$ cat src/rtl/tdc_pkg.sv
// Shared widths, state encoding and a saturating-counter helper for the
// TDC timestamp path.
package tdc_pkg;

    localparam int COARSE_W = 24;
    localparam int FINE_W   = 8;
    localparam int TS_W     = COARSE_W + FINE_W;

    typedef enum logic {
        ST_IDLE = 1'b0,
        ST_WAIT = 1'b1
    } tdc_state_e;

    // At most two hits are lost in any one cycle, so a 2-bit increment is enough.
    function automatic logic [15:0] sat_add16(input logic [15:0] a, input logic [1:0] b);
        logic [16:0] s;
        s = {1'b0, a} + {15'b0, b};
        return s[16] ? 16'hFFFF : s[15:0];
    endfunction

endpackage

$ cat src/rtl/ts_fifo.sv
// First-word-fall-through timestamp FIFO. dout and empty come straight from
// registers; dout keeps the last head value while the FIFO is empty.
module ts_fifo #(
    parameter int WIDTH = 32,
    parameter int DEPTH = 8
) (
    input  logic             clk,
    input  logic             rst,
    input  logic             push,
    input  logic             pop,
    input  logic [WIDTH-1:0] din,
    output logic [WIDTH-1:0] dout,
    output logic             empty,
    output logic             full
);

    localparam int AW = $clog2(DEPTH);

    logic [WIDTH-1:0] mem [DEPTH];
    logic [AW-1:0]    wr_ptr, rd_ptr, rd_next;
    logic [AW:0]      count, count_next;
    logic             valid_q;
    logic             push_ok, pop_ok;
    logic [WIDTH-1:0] head_next;

    assign empty   = ~valid_q;
    assign full    = (count == (AW+1)'(DEPTH));
    assign pop_ok  = pop && valid_q;
    // A full FIFO still accepts a push when the head leaves in the same cycle.
    assign push_ok = push && (!full || pop_ok);

    assign rd_next    = rd_ptr + AW'(pop_ok);
    assign count_next = count + (AW+1)'(push_ok) - (AW+1)'(pop_ok);
    // The new head is the incoming word only when it lands on the next read slot.
    assign head_next  = (push_ok && (wr_ptr == rd_next)) ? din : mem[rd_next];

    always_ff @(posedge clk) begin
        if (!rst && push_ok) begin
            mem[wr_ptr] <= din;
        end
    end

    always_ff @(posedge clk) begin
        if (rst) begin
            wr_ptr  <= '0;
            rd_ptr  <= '0;
            count   <= '0;
            valid_q <= 1'b0;
            dout    <= '0;
        end else begin
            if (push_ok) begin
                wr_ptr <= wr_ptr + AW'(1);
            end
            rd_ptr  <= rd_next;
            count   <= count_next;
            valid_q <= (count_next != '0);
            if (count_next != '0) begin
                dout <= head_next;
            end
        end
    end

endmodule

$ cat src/rtl/tdc_timestamp.sv
// Pairs each hit's coarse time with the fine code from the decode stage and
// queues the {coarse, fine} timestamp; lost hits are counted in drop_count.
module tdc_timestamp #(
    parameter int COARSE_W   = tdc_pkg::COARSE_W,
    parameter int FINE_W     = tdc_pkg::FINE_W,
    parameter int FIFO_DEPTH = 8,
    parameter int TIMEOUT    = 15
) (
    input  logic                       clk,
    input  logic                       rst,
    input  logic                       hit_go,
    input  logic                       dec_finished,
    input  logic [FINE_W-1:0]          dec_code,
    output logic [COARSE_W+FINE_W-1:0] ts_data,
    output logic                       ts_valid,
    input  logic                       ts_ready,
    output logic                       busy,
    output logic                       overflow,
    output logic [15:0]                drop_count
);

    import tdc_pkg::*;

    localparam int WCNT_W = $clog2(TIMEOUT + 1);

    tdc_state_e          state, state_next;
    logic [COARSE_W-1:0] coarse, coarse_lat, coarse_lat_next;
    logic [WCNT_W-1:0]   wait_cnt, wait_cnt_next;
    logic                fsm_push;
    logic [1:0]          fsm_drops;
    logic                fifo_empty, fifo_full, pop, lost;
    logic [1:0]          drop_inc;

    // Handshake: an entry transfers on every clk edge where ts_valid && ts_ready;
    // ts_data/ts_valid are registered and never look at ts_ready.
    assign pop      = ts_valid && ts_ready;
    assign ts_valid = ~fifo_empty;
    assign busy     = (state == ST_WAIT);
    assign lost     = fsm_push && fifo_full && !pop;
    assign drop_inc = fsm_drops + {1'b0, lost};

    always_ff @(posedge clk) begin
        if (rst) begin
            coarse     <= '0;
            state      <= ST_IDLE;
            coarse_lat <= '0;
            wait_cnt   <= '0;
            overflow   <= 1'b0;
            drop_count <= '0;
        end else begin
            coarse     <= coarse + COARSE_W'(1);
            state      <= state_next;
            coarse_lat <= coarse_lat_next;
            wait_cnt   <= wait_cnt_next;
            overflow   <= overflow | lost;
            drop_count <= sat_add16(drop_count, drop_inc);
        end
    end

    always_comb begin
        state_next      = state;
        coarse_lat_next = coarse_lat;
        wait_cnt_next   = wait_cnt;
        fsm_push        = 1'b0;
        fsm_drops       = 2'd0;
        case (state)
            ST_IDLE: begin
                if (hit_go) begin
                    state_next      = ST_WAIT;
                    coarse_lat_next = coarse;
                    wait_cnt_next   = '0;
                end
            end
            ST_WAIT: begin
                if (dec_finished) begin
                    fsm_push   = 1'b1;
                    state_next = ST_IDLE;
                    fsm_drops  = {1'b0, hit_go};
                end else begin
                    wait_cnt_next = wait_cnt + WCNT_W'(1);
                    if (wait_cnt == WCNT_W'(TIMEOUT - 1)) begin
                        // Timed-out hit is lost, plus any hit arriving now.
                        state_next = ST_IDLE;
                        fsm_drops  = hit_go ? 2'd2 : 2'd1;
                    end else begin
                        fsm_drops  = {1'b0, hit_go};
                    end
                end
            end
            default: state_next = ST_IDLE;
        endcase
    end

    ts_fifo #(
        .WIDTH(COARSE_W + FINE_W),
        .DEPTH(FIFO_DEPTH)
    ) u_fifo (
        .clk  (clk),
        .rst  (rst),
        .push (fsm_push),
        .pop  (pop),
        .din  ({coarse_lat, dec_code}),
        .dout (ts_data),
        .empty(fifo_empty),
        .full (fifo_full)
    );

endmodule
$ cat config.mk
export PLATFORM = ihp-sg13g2
export DESIGN_NAME = tdc_timestamp
export DESIGN_NICKNAME = d
export VERILOG_FILES = /design/src/rtl/tdc_pkg.sv /design/src/rtl/ts_fifo.sv /design/src/rtl/tdc_timestamp.sv
export SDC_FILE = /design/constraint.sdc
export NUM_CORES = 1
export LEC_CHECK = 0
export ABC_AREA = 1
export BUFFER_PORTS_ARGS = -buffer_cell sg13g2_buf_2
export CAP_MARGIN = 20
export CORE_AREA = 20 20 282 285
export CTS_BUF_LIST = sg13g2_buf_4 sg13g2_buf_8
export CTS_CLUSTER_DIAMETER = 40
export DETAILED_ROUTE_END_ITERATION = 10
export DIE_AREA = 0 0 302 305
export GPL_TIMING_DRIVEN = 0
export PLACE_DENSITY = 0.74
export SYNTH_ARGS = -nofsm -noshare
export SYNTH_HDL_FRONTEND = slang
export SYNTH_SLANG_ARGS = --single-unit
$ cat constraint.sdc
create_clock -name clk -period 2.6 [get_ports clk]
set_input_delay 0.39 -clock clk [delete_from_list [all_inputs] [get_ports clk]]
set_output_delay 0.39 -clock clk [all_outputs]
set_load 0.02 [all_outputs]
=== Word level (Yosys, flattened, before mapping) ===
Memory sizes are Yosys's and may differ from the RTL's. A register that Yosys moved wholly into a read port is not among the register bits.
Cells that the tools add are included.

* Bits in registers: 81
* Memory bits (writable): 256
* Input port bits: 13
* Output and inout bits: 51
* Logic and storage cells: 54
* Memories kept: 1

{| class="wikitable"
|+ Memory list
! name !! depth !! width !! rd ports !! clocked after Yosys merged registers in !! write ports !! line !! text
|-
| u_fifo.mem || 8 || 32 || 1 || 1 || 1 || ts_fifo.sv:19 || <nowiki>logic [WIDTH-1:0] mem [DEPTH];</nowiki>
|}

* $add $sub $neg: 8
* Eq/ne operators: 4
* Muxes and demuxes: 16
* Bitwise operators: 2
* Reduce and logical (&&, ||, !) cells: 13

{| class="wikitable"
|+ Operators with widths
! kind !! number
|-
| 24-bit by 1-bit adder with 24-bit output, second input constant || 1
|-
| 16-bit by 2-bit adder with 17-bit output || 1
|-
| 16-bit 2-to-1 mux || 1
|-
| 4-bit equality test, second input constant || 2
|-
| 2-bit 2-to-1 mux || 4
|-
| 4-bit 2-to-1 mux || 2
|-
| 4-bit case mux with 2 select lines || 1
|-
| 1-bit 2-to-1 mux || 7
|-
| 1-bit logical AND || 6
|-
| 4-bit by 1-bit adder with 4-bit output || 1
|-
| 4-bit by 1-bit adder with 4-bit output, second input constant || 1
|-
| 2-bit inequality test, second input constant || 2
|-
| 2-bit AND reduction || 2
|-
| 4-bit nonzero test || 1
|-
| 4-bit by 1-bit subtractor with 4-bit output || 1
|-
| 3-bit by 1-bit adder with 3-bit output || 1
|-
| 3-bit by 1-bit adder with 3-bit output, second input constant || 1
|-
| 1-bit logical NOT || 3
|-
| 2-bit by 1-bit adder with 2-bit output || 1
|-
| 1-bit case mux with 2 select lines || 1
|-
| 1-bit logical OR || 1
|-
| 1-bit NOT || 1
|-
| 1-bit OR || 1
|}

=== Depth between registers and ports, before layout ===
Gate-level depths: netlist of run 1.

* Word-level depth: 7
* Mapped depth: 21
* Mapped depth without buffers: 20

=== By module ===
Synthesis of run 1 repeated with hierarchy kept, for this count alone.

* Cells, all modules: 2207
* Area total of the unflattened synthesis: 33479.3 µm²

{| class="wikitable"
|+ Modules (own cells, without submodules)
! module !! instances !! cells each !! area an instance (µm²) !! seq. area each (µm²)
|-
| ts_fifo || 1 || 1858 || 27653.3 || 14647.7
|-
| tdc_timestamp || 1 || 349 || 5826.0 || 3429.2
|}

=== Worst setup path after synthesis of run 1 ===
No wires, ideal clock.

* Path kind: input-to-reg
* From: in ts_ready
* To: reg drop_count[10]
* Library setup time: 0.128 ns
* Arrival time: 2.198 ns
* Required time: 2.472 ns
* Setup slack: 0.274 ns
* Cell stages on the path: 19
* Path buffers: 2
* Cells stage by stage: nand2_2 > nand2_2 > nor2b_2 > nand4_1 > nand2_2 > nand2_2 > nand2_2 > nand2_2 > nand2_2 > nand3_1 > nor3_2 > nand3_1 > nor3_2 > nand3_1 > nor3_2 > nand3_1 > buf_4 > buf_16 > a21oi_2

* Cells in the longest elaborated chain, start to end: 6

{| class="wikitable"
|+ RTL lines
! item !! line !! text
|-
| from (decl) || tdc_timestamp.sv:16 || <nowiki>input logic ts_ready,</nowiki>
|-
| 1-bit logical AND || tdc_timestamp.sv:36 || <nowiki>assign pop = ts_valid && ts_ready;</nowiki>
|-
| 1-bit logical NOT || tdc_timestamp.sv:39 || <nowiki>assign lost = fsm_push && fifo_full && !pop;</nowiki>
|-
| 1-bit logical AND || tdc_timestamp.sv:39 ||
|-
| 2-bit by 1-bit adder with 2-bit output || tdc_timestamp.sv:40 || <nowiki>assign drop_inc = fsm_drops + {1'b0, lost};</nowiki>
|-
| 16-bit by 2-bit adder with 17-bit output || tdc_pkg.sv:17 || <nowiki>s = {1'b0, a} + {15'b0, b};</nowiki>
|-
| 16-bit 2-to-1 mux || tdc_pkg.sv:18 || <nowiki>return s[16] ? 16'hFFFF : s[15:0];</nowiki>
|-
| to (signal assigned) || tdc_timestamp.sv:56 || <nowiki>drop_count <= sat_add16(drop_count, drop_inc);</nowiki>
|-
| to (decl) || tdc_timestamp.sv:19 || <nowiki>output logic [15:0] drop_count</nowiki>
|}

No other way between the ends.
A chain may end at the register's enable or synchronous reset.

=== Worst setup path in the final report of run 1 ===
* From: reg coarse[1]
* To: reg coarse[23]

* Cells in the longest elaborated chain, start to end: 1

{| class="wikitable"
|+ RTL lines
! item !! line !! text
|-
| from (decl) || tdc_timestamp.sv:27 || <nowiki>logic [COARSE_W-1:0] coarse, coarse_lat, coarse_lat_next;</nowiki>
|-
| from (signal assigned) || tdc_timestamp.sv:51 || <nowiki>coarse <= coarse + COARSE_W'(1);</nowiki>
|-
| 24-bit by 1-bit adder with 24-bit output || tdc_timestamp.sv:51 ||
|}

No other way between the ends.

==> impl_results.md, run 1 <==
- Worst hold path startpoint: dec_code[1]
- Clock root cell: buf_8
- Most common cell after layout, fill and taps aside: o21ai_1
- Well Taps: 0
- Port bufs: 62
- Mean post-synth cell area: 16.5 sq um
- R2R depth: 17
- Kind of cell adding the most delay to the critical path: simple AND/OR/NAND/NOR gates
- Worst Hold Depth: 3
- Status: finished, violations left
- Largest family of logic cells by synthesized area: compound AO/OA/AOI/OAI gates
- Compound-Gate Fraction of Synth Area: 0.171
- Io pins: 64
- Global-route wire length before repair: 111 mm
- DR iter-0 viols: 1074
- Max Root-Sink Buffers: 3
- Hold EP: u_fifo.dout[1]
- CP Class: flip-flop to flip-flop
- Die ar.: 92100 sq um
- CP Launch Type: flip-flop
- RD Place Congestion: between 0.4 and 0.5
- Skew final: 0.0104 ns
- CTS tree: done
- Fin area: 38300 sq um
- Vias in the first global route: 15300
- Post-DRT Antenna Nets: 0
- Worst-margin pin slew: 0.331 ns
- Area Overhead vs Synth: 23.1%
- Leakage: 2070 nW
- Clock sink total: 369
- Violated checks: fanout limit
- Buf/Inv on CP: 0
- Die Wd: 302 um
- Final setup viols: 0
- Crit path cell chain: nand2_1 > nor3_2 > nand2_1 > nor3_2 > nand2_1 > nor3_2 > nand2_2 > nor3_2 > nand2_2 > nor3_2 > and2_1 > nand2_2 > nor4_2 > nand2_2 > nor2_2 > xnor2_1 > nor2_1
- Mux cell area share after synthesis: 0.0186
- Max Fclk: 404 MHz
- Nets: 2568
- Final wirelength: ~74 mm
- GRT overflow: 0
- Fin crit share: 0.951
- Area share of xor/xnor cells in the synthesized design: 0.0103
- #FFs+latches synth: about 370
- Required @ worst endpoint: 2.82 ns
- Crit path time final: around 2.5 ns
- Placed Instance Area: 35400 sq um
- Pin count of the biggest net entering global routing: 17
- Synth Instances: 1882
- CTS Buf Count: 90
- Yosys warns: 1
- WL/cell: around 28 um
- Reg-to-reg critical path startpoint: coarse[1]
- Post-DP HPWL: 57.6 mm
- Commonest cells after routing, fill and taps aside: o21ai_1, dfrbpq_1, tiehi
- Slew margin rel.: 0.868
- # Max-Cap Violations: 0
- Cell Area, Synth: 31100 sq um
- ANT cells: 0
- Peak supply drop: 14.1 mV
- Endpoints failing hold: 0
- Critical path fanouts, max: 4
- Worst R2R Setup Slack: 0.13 ns
- Vias per cell: 5.87
- Critical Path AT: 2.69 ns
- H-tree Lvls: 4
- Max-slew violations: 0
- Synth cell types: 32
- Critical-path top delay cell: dfrbpq_1
- Register area share after synthesis: 0.580
- Unrepaired setup endpoints after global routing: true
- GRT Overall Usage: 0.104
- Simple-gate share of the synthesized area: 0.165
- Drt drc: 0
- Final core occ: 0.562
- CP Capture Type: flip-flop
- Row count: 69
- Worst Hold Class: input pin to flip-flop
- Worst skew pair latency: 0.34 ns
- Die H: 305 um
- Slowest cell delay on critical path: 0.21 ns
- Power per standard cell area: 408 nW/um^2
- Share of cells above drive strength 1: 0.0938
- Initial antenna violation count: 0
- Initial Utilization: 0.456
- Core ar.: a little under 70000 sq um
- Vias after detailed routing: 15300
- CP most frequent cell: nor3_2
- RR Endpoint: coarse[23]
- Clk slew on worst S/H paths: ~0.03 ns
- Max-fanout violation count: 1
- Drt pass-1 iters: 5
[per-stage QoR]
step                      total power, mW  instances  hold slack, ns  setup slack (ns)  setup TNS (ns)
final                                15.6       2613           0.286             0.128               0
after global placement               10.5       2312           0.275           -0.0906          -0.925
after floorplan                      9.76       2250           0.261             0.274               0
after CTS                            15.6       2606           0.256            0.0358               0
after detailed placement             10.7       2454           0.278            -0.403          -10.45
after global routing                 16.1       2613           0.257           -0.0779          -0.426
[power breakdown]
group	internal, mW	switching (mW)
sequential	8.34	0.181
clock	3.12	1.83
combinational	0.673	1.49
total	12.1	3.50
[Yosys cell counts (all sizes together)]
master | n | area, sq um
o21ai | 385 | 3490
dfrbpq | 369 | 18100
nand2 | 298 | 2200
nor2 | 156 | 1140
a21oi | 142 | 1340
buf | 138 | 1060
inv | 115 | 628
nand2b | 70 | 635
nor3 | 65 | 648
nand3 | 41 | 372
a221oi | 32 | 464
mux2 | 32 | 581
xnor2 | 18 | 261
nor2b | 6 | 61.7
xor2 | 4 | 58.1
nor4 | 3 | 43.5
and2 | 2 | 18.1
nand4 | 2 | 21.8
a21o | 1 | 12.7
a22oi | 1 | 10.8
and4 | 1 | 14.5
tiehi | 1 | 7.26
[final cells by class]
class                   count  area [sq um]
plain buffers             138          1060
clock buffers             108          2550
clock inverters            42           299
fillers                  3656         29900
inverters                 115           628
multi-input cells        1259         11400
flip-flops and latches    369         18100
tie cells                 369          2680
repair buffers            213          1670
[kinds of logic (layout without fill, tap and decap cells)]
family                    Yosys count  in the layout
DFF                               369            369
muxes                              32             32
xor gates and xnor gates           22             22
and+or+nand+nor                   644            644
other                               1            369
buffers and inverters             253            616
AOI/OAI and AO/OA                 561            561
[worst reg2reg max path, stage by stage, from the launching register on]
cell      delay (ns)
dfrbpq_1        0.21
nand2_1         0.12
nor3_2          0.13
nand2_1         0.13
nor3_2          0.13
nand2_1         0.13
nor3_2          0.15
nand2_2         0.10
nor3_2          0.18
nand2_2         0.11
nor3_2          0.15
and2_1          0.17
nand2_2         0.10
nor4_2          0.20
nand2_2         0.11
nor2_2          0.11
xnor2_1         0.11
nor2_1          0.04
[worst max path at each step]
stage | from | slack (ns) | endpoint | depth (start not counted)
final | coarse[1] | 0.13 | coarse[23] | 17
after global routing | coarse[0] | -0.08 | coarse[23] | 17
after CTS | u_fifo.valid_q | 0.04 | drop_count[12] | 20
after detailed placement | ts_ready | -0.40 | drop_count[4] | 21
after global placement | ts_ready | -0.09 | drop_count[8] | 20
after floorplan | ts_ready | 0.27 | drop_count[10] | 19
[flip-flops by register name (all words and copies together), names as in the netlist]
signal	count
drop_count	16
u_fifo.valid_q	1
wait_cnt	4
u_fifo.wr_ptr	3
busy	1
coarse	24
coarse_lat	24
overflow	1
u_fifo.dout	32
u_fifo.mem	256
u_fifo.rd_ptr	3
u_fifo.count	4
[repair_timing]
item / 4_1_cts / 5_1_grt
resized for setup: 1 / 11
pin swaps: 2 / 5
endpoints found under the setup margin: 20 / 38
hold buffers: 0 / 0
setup buffers: 2 / 7
[routing by layer]
| metal | share of wire | GRT usage | vias to the layer above | wire length (um) |
|---|---|---|---|---|
| Metal1 | - | - | 7665 | - |
| Metal2 | 0.49 | 0.248 | 7121 | 36500 |
| Metal3 | 0.45 | 0.170 | 548 | 32900 |
| Metal4 | 0.060 | 0.00477 | 10 | 4410 |
| Metal5 | 0.0012 | 0 | - | 87 |
Power figures use the tool's default switching activity.
==> run 2: changes to the inputs <==
--- a/config.mk
+++ b/config.mk
@@ -6,15 +6,16 @@
 export NUM_CORES = 1
 export LEC_CHECK = 0
 export ABC_AREA = 1
-export BUFFER_PORTS_ARGS = -buffer_cell sg13g2_buf_2
 export CAP_MARGIN = 20
-export CORE_AREA = 20 20 282 285
+export CORE_AREA = 20 20 288 291
 export CTS_BUF_LIST = sg13g2_buf_4 sg13g2_buf_8
 export CTS_CLUSTER_DIAMETER = 40
 export DETAILED_ROUTE_END_ITERATION = 10
-export DIE_AREA = 0 0 302 305
+export DIE_AREA = 0 0 308 311
+export DONT_BUFFER_PORTS = 1
 export GPL_TIMING_DRIVEN = 0
-export PLACE_DENSITY = 0.74
+export PLACE_DENSITY = 0.71
+export SLEW_MARGIN = 20
 export SYNTH_ARGS = -nofsm -noshare
 export SYNTH_HDL_FRONTEND = slang
 export SYNTH_SLANG_ARGS = --single-unit
==> run 2 against run 1 <==
  * Critical path depth down 2
  * Via count down 2.3%
  * Critical path type unchanged
  * Sequential cell count unchanged
  * The flow still finishes with violations (fanout limit)
  * Sequential share of layout area up 0.53 points
  * Cell count down 2.2%
  * Combinational power down 13%
==> impl_results.md, run 2 (synthesis gave the netlist of run 1 again) <==
- Pin count of the biggest net entering global routing: 17
- Io pins: 64
- Post-DP HPWL: 58.0 mm
- Required @ worst endpoint: 2.78 ns
- Crit path cell chain: nand2_2 > buf_1 > o21ai_1 > nor2b_1 > nand2_1 > o21ai_1 > xnor2_1 > and4_1 > buf_1 > buf_1 > buf_4 > buf_1 > buf_2 > a21oi_1 > a221oi_1
- Area Overhead vs Synth: 21.8%
- Die ar.: 95800 sq um
- Skew final: 0.0116 ns
- Slew margin rel.: 0.862
- GRT overflow: 0
- CP Launch Type: flip-flop
- CP most frequent cell: buf_1
- Clock root cell: buf_8
- Placed instance count: 2392
- Max reg flops: 256
- Clk slew on worst S/H paths: roughly 0.030 ns
- Row count: 70
- WL/cell: 28.9 um
- Placed Instance Area: ~35000 sq um
- Worst-margin pin slew: between 0.3 and 0.4 ns
- RD Place Congestion: 0.490
- Core ar.: 70900 sq um
- Power per standard cell area: 413 nW/um^2
- Largest Register: u_fifo.mem
- Peak supply drop: 6.42 mV
- Max-slew violations: 0
- GRT Overall Usage: 0.0996
- Crit path time final: about 2.4 ns
- Initial antenna violation count: 0
- Fin area: around 38000 sq um
- Total power: roughly 16 mW
- Die Wd: between 300 and 400 um
- Buf/Inv on CP: 6
- Worst skew pair latency: between 0.3 and 0.4 ns
- Max-fanout violation count: 1
- Kind of cell adding the most delay to the critical path: buffers and inverters
- CTS tree: done
- Initial Utilization: 0.439
- Global-route wire length before repair: 111 mm
- ANT cells: 0
- DR iter-0 viols: 947
- Final wirelength: 73.9 mm
- Dpl ws: -0.380 ns
- Endpoints failing hold: 0
- Status: finished, violations left
- Drt drc: 0
- Final setup viols: 0
- Post-DRT Antenna Nets: 0
- Setup slack after layout: 0.182 ns
- Worst Hold Class: input pin to flip-flop
- Vias after detailed routing: about 15000
- Max Root-Sink Buffers: 3
- Top Registers: u_fifo.mem x256, u_fifo.dout x32
- Critical-path top delay cell: dfrbpq_2
- Non-Filler Instances: 2556
- Fin crit share: 0.930
- Critical Path AT: roughly 2.6 ns
- Port bufs: 0
- Vias per cell: 5.86
- Die H: roughly 310 um
- Critical path fanouts, max: 8
- Max Fclk: around 410 MHz
- Drt pass-1 iters: 5
- Sum Neg Setup Slack: 0 ns
- Slowest cell delay on critical path: 0.22 ns
- Leakage: approximately 2200 nW
- Clock sink total: between 300 and 400
- # Max-Cap Violations: 0
- Well Taps: 0
- H-tree Lvls: 4
- CP Class: flip-flop to flip-flop
- Hold WS: 0.212 ns
- Share of cells above drive strength 1: 0.0771
- Vias in the first global route: 15000
- Final core occ: 0.535
- Nets: 2514
- CP Capture Type: flip-flop
- Most common cell after layout, fill and taps aside: o21ai_1
- Commonest cells after routing, fill and taps aside: o21ai_1, tiehi, dfrbpq_1
- Violated checks: fanout limit
- CTS Buf Count: 94
==> run 2: layer usage <==
layer | track usage | vias up | part of all wire | routed length, um
Metal1 | - | 7537 | - | -
Metal2 | 0.235 | 6886 | 0.49 | 36200
Metal3 | 0.165 | 540 | 0.45 | 33200
Metal4 | 0.00470 | 23 | 0.059 | 4340
Metal5 | 0 | - | 0.0023 | 168
==> run 2: power by group <==
group | switching [mW] | total (mW) | internal [mW]
Sequential | 0.370 | 8.71 | 8.34
Combinational | 1.30 | 1.88 | 0.579
Clock | 1.88 | 5.07 | 3.19
Total | 3.55 | 15.7 | 12.1
==> run 2: worst paths after layout <==
path / startpoint / endpoint / slack, ns / cells after the start
max: u_fifo.valid_q / u_fifo.dout[31] / 0.18 / 15
min: dec_code[0] / u_fifo.dout[0] / 0.21 / 2
max reg2reg: u_fifo.valid_q / u_fifo.dout[31] / 0.18 / 15
min reg2reg: u_fifo.mem[6][14] / u_fifo.mem[6][14] / 0.29 / 2
==> run 2: repair_timing <==
action,in CTS,in global routing
hold endpoints to repair,0,0
setup endpoints to repair,38,42
hold buffers,0,0
resized for setup,8,17
setup buffers,3,10
pin swaps,2,7
==> run 2: layout make-up <==
type	instances	area, sq um
clock buffers	110	2590
tie cells	369	2680
multi-input cells	1259	11400
inverters	115	628
repair buffers	155	1180
flip-flops and latches	369	18100
fillers	3937	32900
clock inverters	41	319
plain buffers	138	1060
==> run 2: worst register-to-register path, stage delays in order (launching register included) <==
cell      delay [ns]
dfrbpq_2        0.22
nand2_2         0.11
buf_1           0.11
o21ai_1         0.11
nor2b_1         0.18
nand2_1         0.09
o21ai_1         0.12
xnor2_1         0.12
and4_1          0.16
buf_1           0.09
buf_1           0.15
buf_4           0.18
buf_1           0.18
buf_2           0.20
a21oi_1         0.07
a221oi_1        0.17
==> run 3: changes to the inputs <==
--- a/config.mk
+++ b/config.mk
@@ -7,14 +7,16 @@
 export LEC_CHECK = 0
 export ABC_AREA = 1
 export CAP_MARGIN = 20
-export CORE_AREA = 20 20 288 291
+export CELL_PAD_IN_SITES_DETAIL_PLACEMENT = 0
+export CELL_PAD_IN_SITES_GLOBAL_PLACEMENT = 2
+export CORE_AREA = 20 20 291 294
 export CTS_BUF_LIST = sg13g2_buf_4 sg13g2_buf_8
 export CTS_CLUSTER_DIAMETER = 40
 export DETAILED_ROUTE_END_ITERATION = 10
-export DIE_AREA = 0 0 308 311
+export DIE_AREA = 0 0 311 314
 export DONT_BUFFER_PORTS = 1
 export GPL_TIMING_DRIVEN = 0
-export PLACE_DENSITY = 0.71
+export PLACE_DENSITY = 0.92
 export SLEW_MARGIN = 20
 export SYNTH_ARGS = -nofsm -noshare
 export SYNTH_HDL_FRONTEND = slang
==> run 3 against run 2 <==
  * The flow still finishes with violations (fanout limit)
  * Utilization down 0.73 points
  * Clock skew about the same
  * Sequential cell count is the same
  * Global-route usage rose by 0.20 points
  * Setup slack better by 0.021 ns
  * Via count shrank 1.3%
  * Cell area increased by 1.1%
  * Maximum frequency is 0.90% higher
  * Clock power grew 10%
  * Critical path depth fell by 2
  * Largest power group unchanged
==> impl_results.md, run 3 (synthesis gave the netlist of run 1 again) <==
- Nets: around 2500
- Hold Buf Count CTS: 0
- RD Place Congestion: 0.486
- Crit path time final: 2.40 ns
- Vias per cell: 5.73
- Max-fanout violation count: 1
- Max-slew violations: 0
- GRT overflow: 0
- Max reg flops: 256
- Reg-to-reg critical path startpoint: u_fifo.valid_q
- DR iter-0 viols: 879
- GRT Overall Usage: 0.102
- CP Launch Type: flip-flop
- Metal4 WL post-DR: between 2 and 2.5 mm
- Post-DP HPWL: 60.7 mm
- Worst Setup SP: u_fifo.valid_q
- Non-Filler Instances: roughly 2600
- Power per standard cell area: 421 nW/um^2
- Core ar.: about 73000 sq um
- Skew final: roughly 0.012 ns
- Placed instance count: 2392
- Vias in the first global route: 15000
- Post-DRT Antenna Nets: 0
- Worst-margin pin slew: 0.353 ns
- Row count: between 70 and 80
- Clock sink total: 369
- Reg area: 18100 sq um
- Leakage: 2320 nW
- Vias after detailed routing: 14800
- Hold WS: roughly 0.20 ns
- Most common cell after layout, fill and taps aside: o21ai_1
- Slew margin rel.: 0.859
- Final setup viols: 0
- Worst skew pair latency: 0.36 ns
- Die H: ~310 um
- Initial Utilization: 0.429
- Multi-input logic area: 11400 sq um
- R2R depth: 13
- Required @ worst endpoint: 2.81 ns
- ANT cells: 0
- Pin count of the biggest net entering global routing: 17
- Violated checks: fanout limit
- Initial antenna violation count: 0
- Critical Path AT: 2.60 ns
- Critical path endpoint: u_fifo.dout[17]
- Max Root-Sink Buffers: 3
- Max Fclk: 417 MHz
- Well Taps: 0
- Fin crit share: 0.922
- Worst R2R Setup Slack: just over 0.2 ns
- Commonest cells after routing, fill and taps aside: o21ai_1, tiehi, dfrbpq_1
- Drt pass-1 iters: 5
- FILL cells: 4183
- Critical path fanouts, max: 8
- CP Class: flip-flop to flip-flop
- Worst Hold Class: input pin to flip-flop
- WL/cell: 29.7 um
- Endpoints failing hold: 0
- Port bufs: 0
- Io pins: 64
- Global-route wire length before repair: 113 mm
- # Max-Cap Violations: 0
- Metal2 WL: 38.3 mm
- Die Wd: 311 um
- Top Registers: u_fifo.mem x256, u_fifo.dout x32
- CP Capture Type: flip-flop
- Area Overhead vs Synth: 23.2%
- Peak supply drop: ~7.6 mV
- Largest Register: u_fifo.mem
- Status: finished, violations left
- CTS Buf Count: 99
- Sum Neg Setup Slack: 0 ns
- Die ar.: 97700 sq um
- H-tree Lvls: 4
- Drt drc: 0
- Metal3 WL post-DR: 36.0 mm
- Share of cells above drive strength 1: 0.0860
- RR Endpoint: u_fifo.dout[17]
- Clock root cell: buf_8
- CTS tree: done
- Final wirelength: 76.7 mm
- Clk slew on worst S/H paths: 0.03 ns
[run 3: worst min path at each step]
stage	start	endpoint	slack, ns	depth (start not counted)
3_3_place_gp	u_fifo.mem[6][9]	u_fifo.mem[6][9]	0.28	2
3_5_place_dp	u_fifo.mem[6][15]	u_fifo.mem[6][15]	0.28	2
2_1_floorplan	coarse[0]	coarse[0]	0.26	1
5_1_grt	dec_code[4]	u_fifo.dout[4]	0.15	2
4_1_cts	dec_code[4]	u_fifo.dout[4]	0.16	2
6_report	rst	wait_cnt[1]	0.20	2
[run 3: layout make-up]
cell class                      count  area share
Buffer                            137      0.0274
Clock buffer                      124      0.0763
Clock inverter                     49     0.00960
Inverter                          115      0.0164
Multi-Input combinational cell   1259       0.297
Sequential cell                   369       0.471
Tie cell                          369      0.0698
Timing Repair Buffer              160      0.0320
[run 3: what timing repair did]
action | 4_1_cts | 5_1_grt
hold endpoints to repair | 0 | 0
setup buffers | 4 | 14
setup endpoints to repair | 41 | 41
pin swaps | 3 | 11
resized for setup | 11 | 21
[run 3: stage by stage]
| step | utilization | cell area [sq um] | total power, mW | setup WS (ns) |
|---|---|---|---|---|
| detailed placement | 0.480 | 34800 | 10.6 | -0.406 |
| CTS | 0.526 | 38200 | 16.1 | 0.0185 |
| finish | 0.528 | 38400 | 16.2 | 0.203 |
| global route | 0.528 | 38400 | 16.7 | -0.0155 |
| floorplan | - | 33800 | 9.76 | 0.274 |
| global placement | 0.465 | 33800 | 10.4 | -0.0469 |
[run 3: report_power, final]
| group | total (mW) | internal [mW] | switching [mW] |
|---|---|---|---|
| Sequential | 8.69 | 8.34 | 0.349 |
| Clock | 5.58 | 3.58 | 2.00 |
| Combinational | 1.89 | 0.577 | 1.31 |
[run 3: layer usage]
layer	global-route usage	part of all wire	vias to the layer above
Metal3	0.175	0.47	323
Metal5	0.000556	0.0019	-
Metal1	-	-	7575
Metal4	0.000613	0.029	6
Metal2	0.237	0.50	6880
[run 3: worst max-delay path, cell delays in order, from the launching register on]
cell      delay [ns]
dfrbpq_2        0.22
nand2_2         0.12
buf_4           0.11
buf_1           0.07
xnor2_1         0.07
buf_1           0.23
buf_1           0.20
buf_1           0.25
buf_1           0.19
buf_1           0.26
o21ai_1         0.09
o21ai_1         0.16
o21ai_1         0.11
a221oi_1        0.16
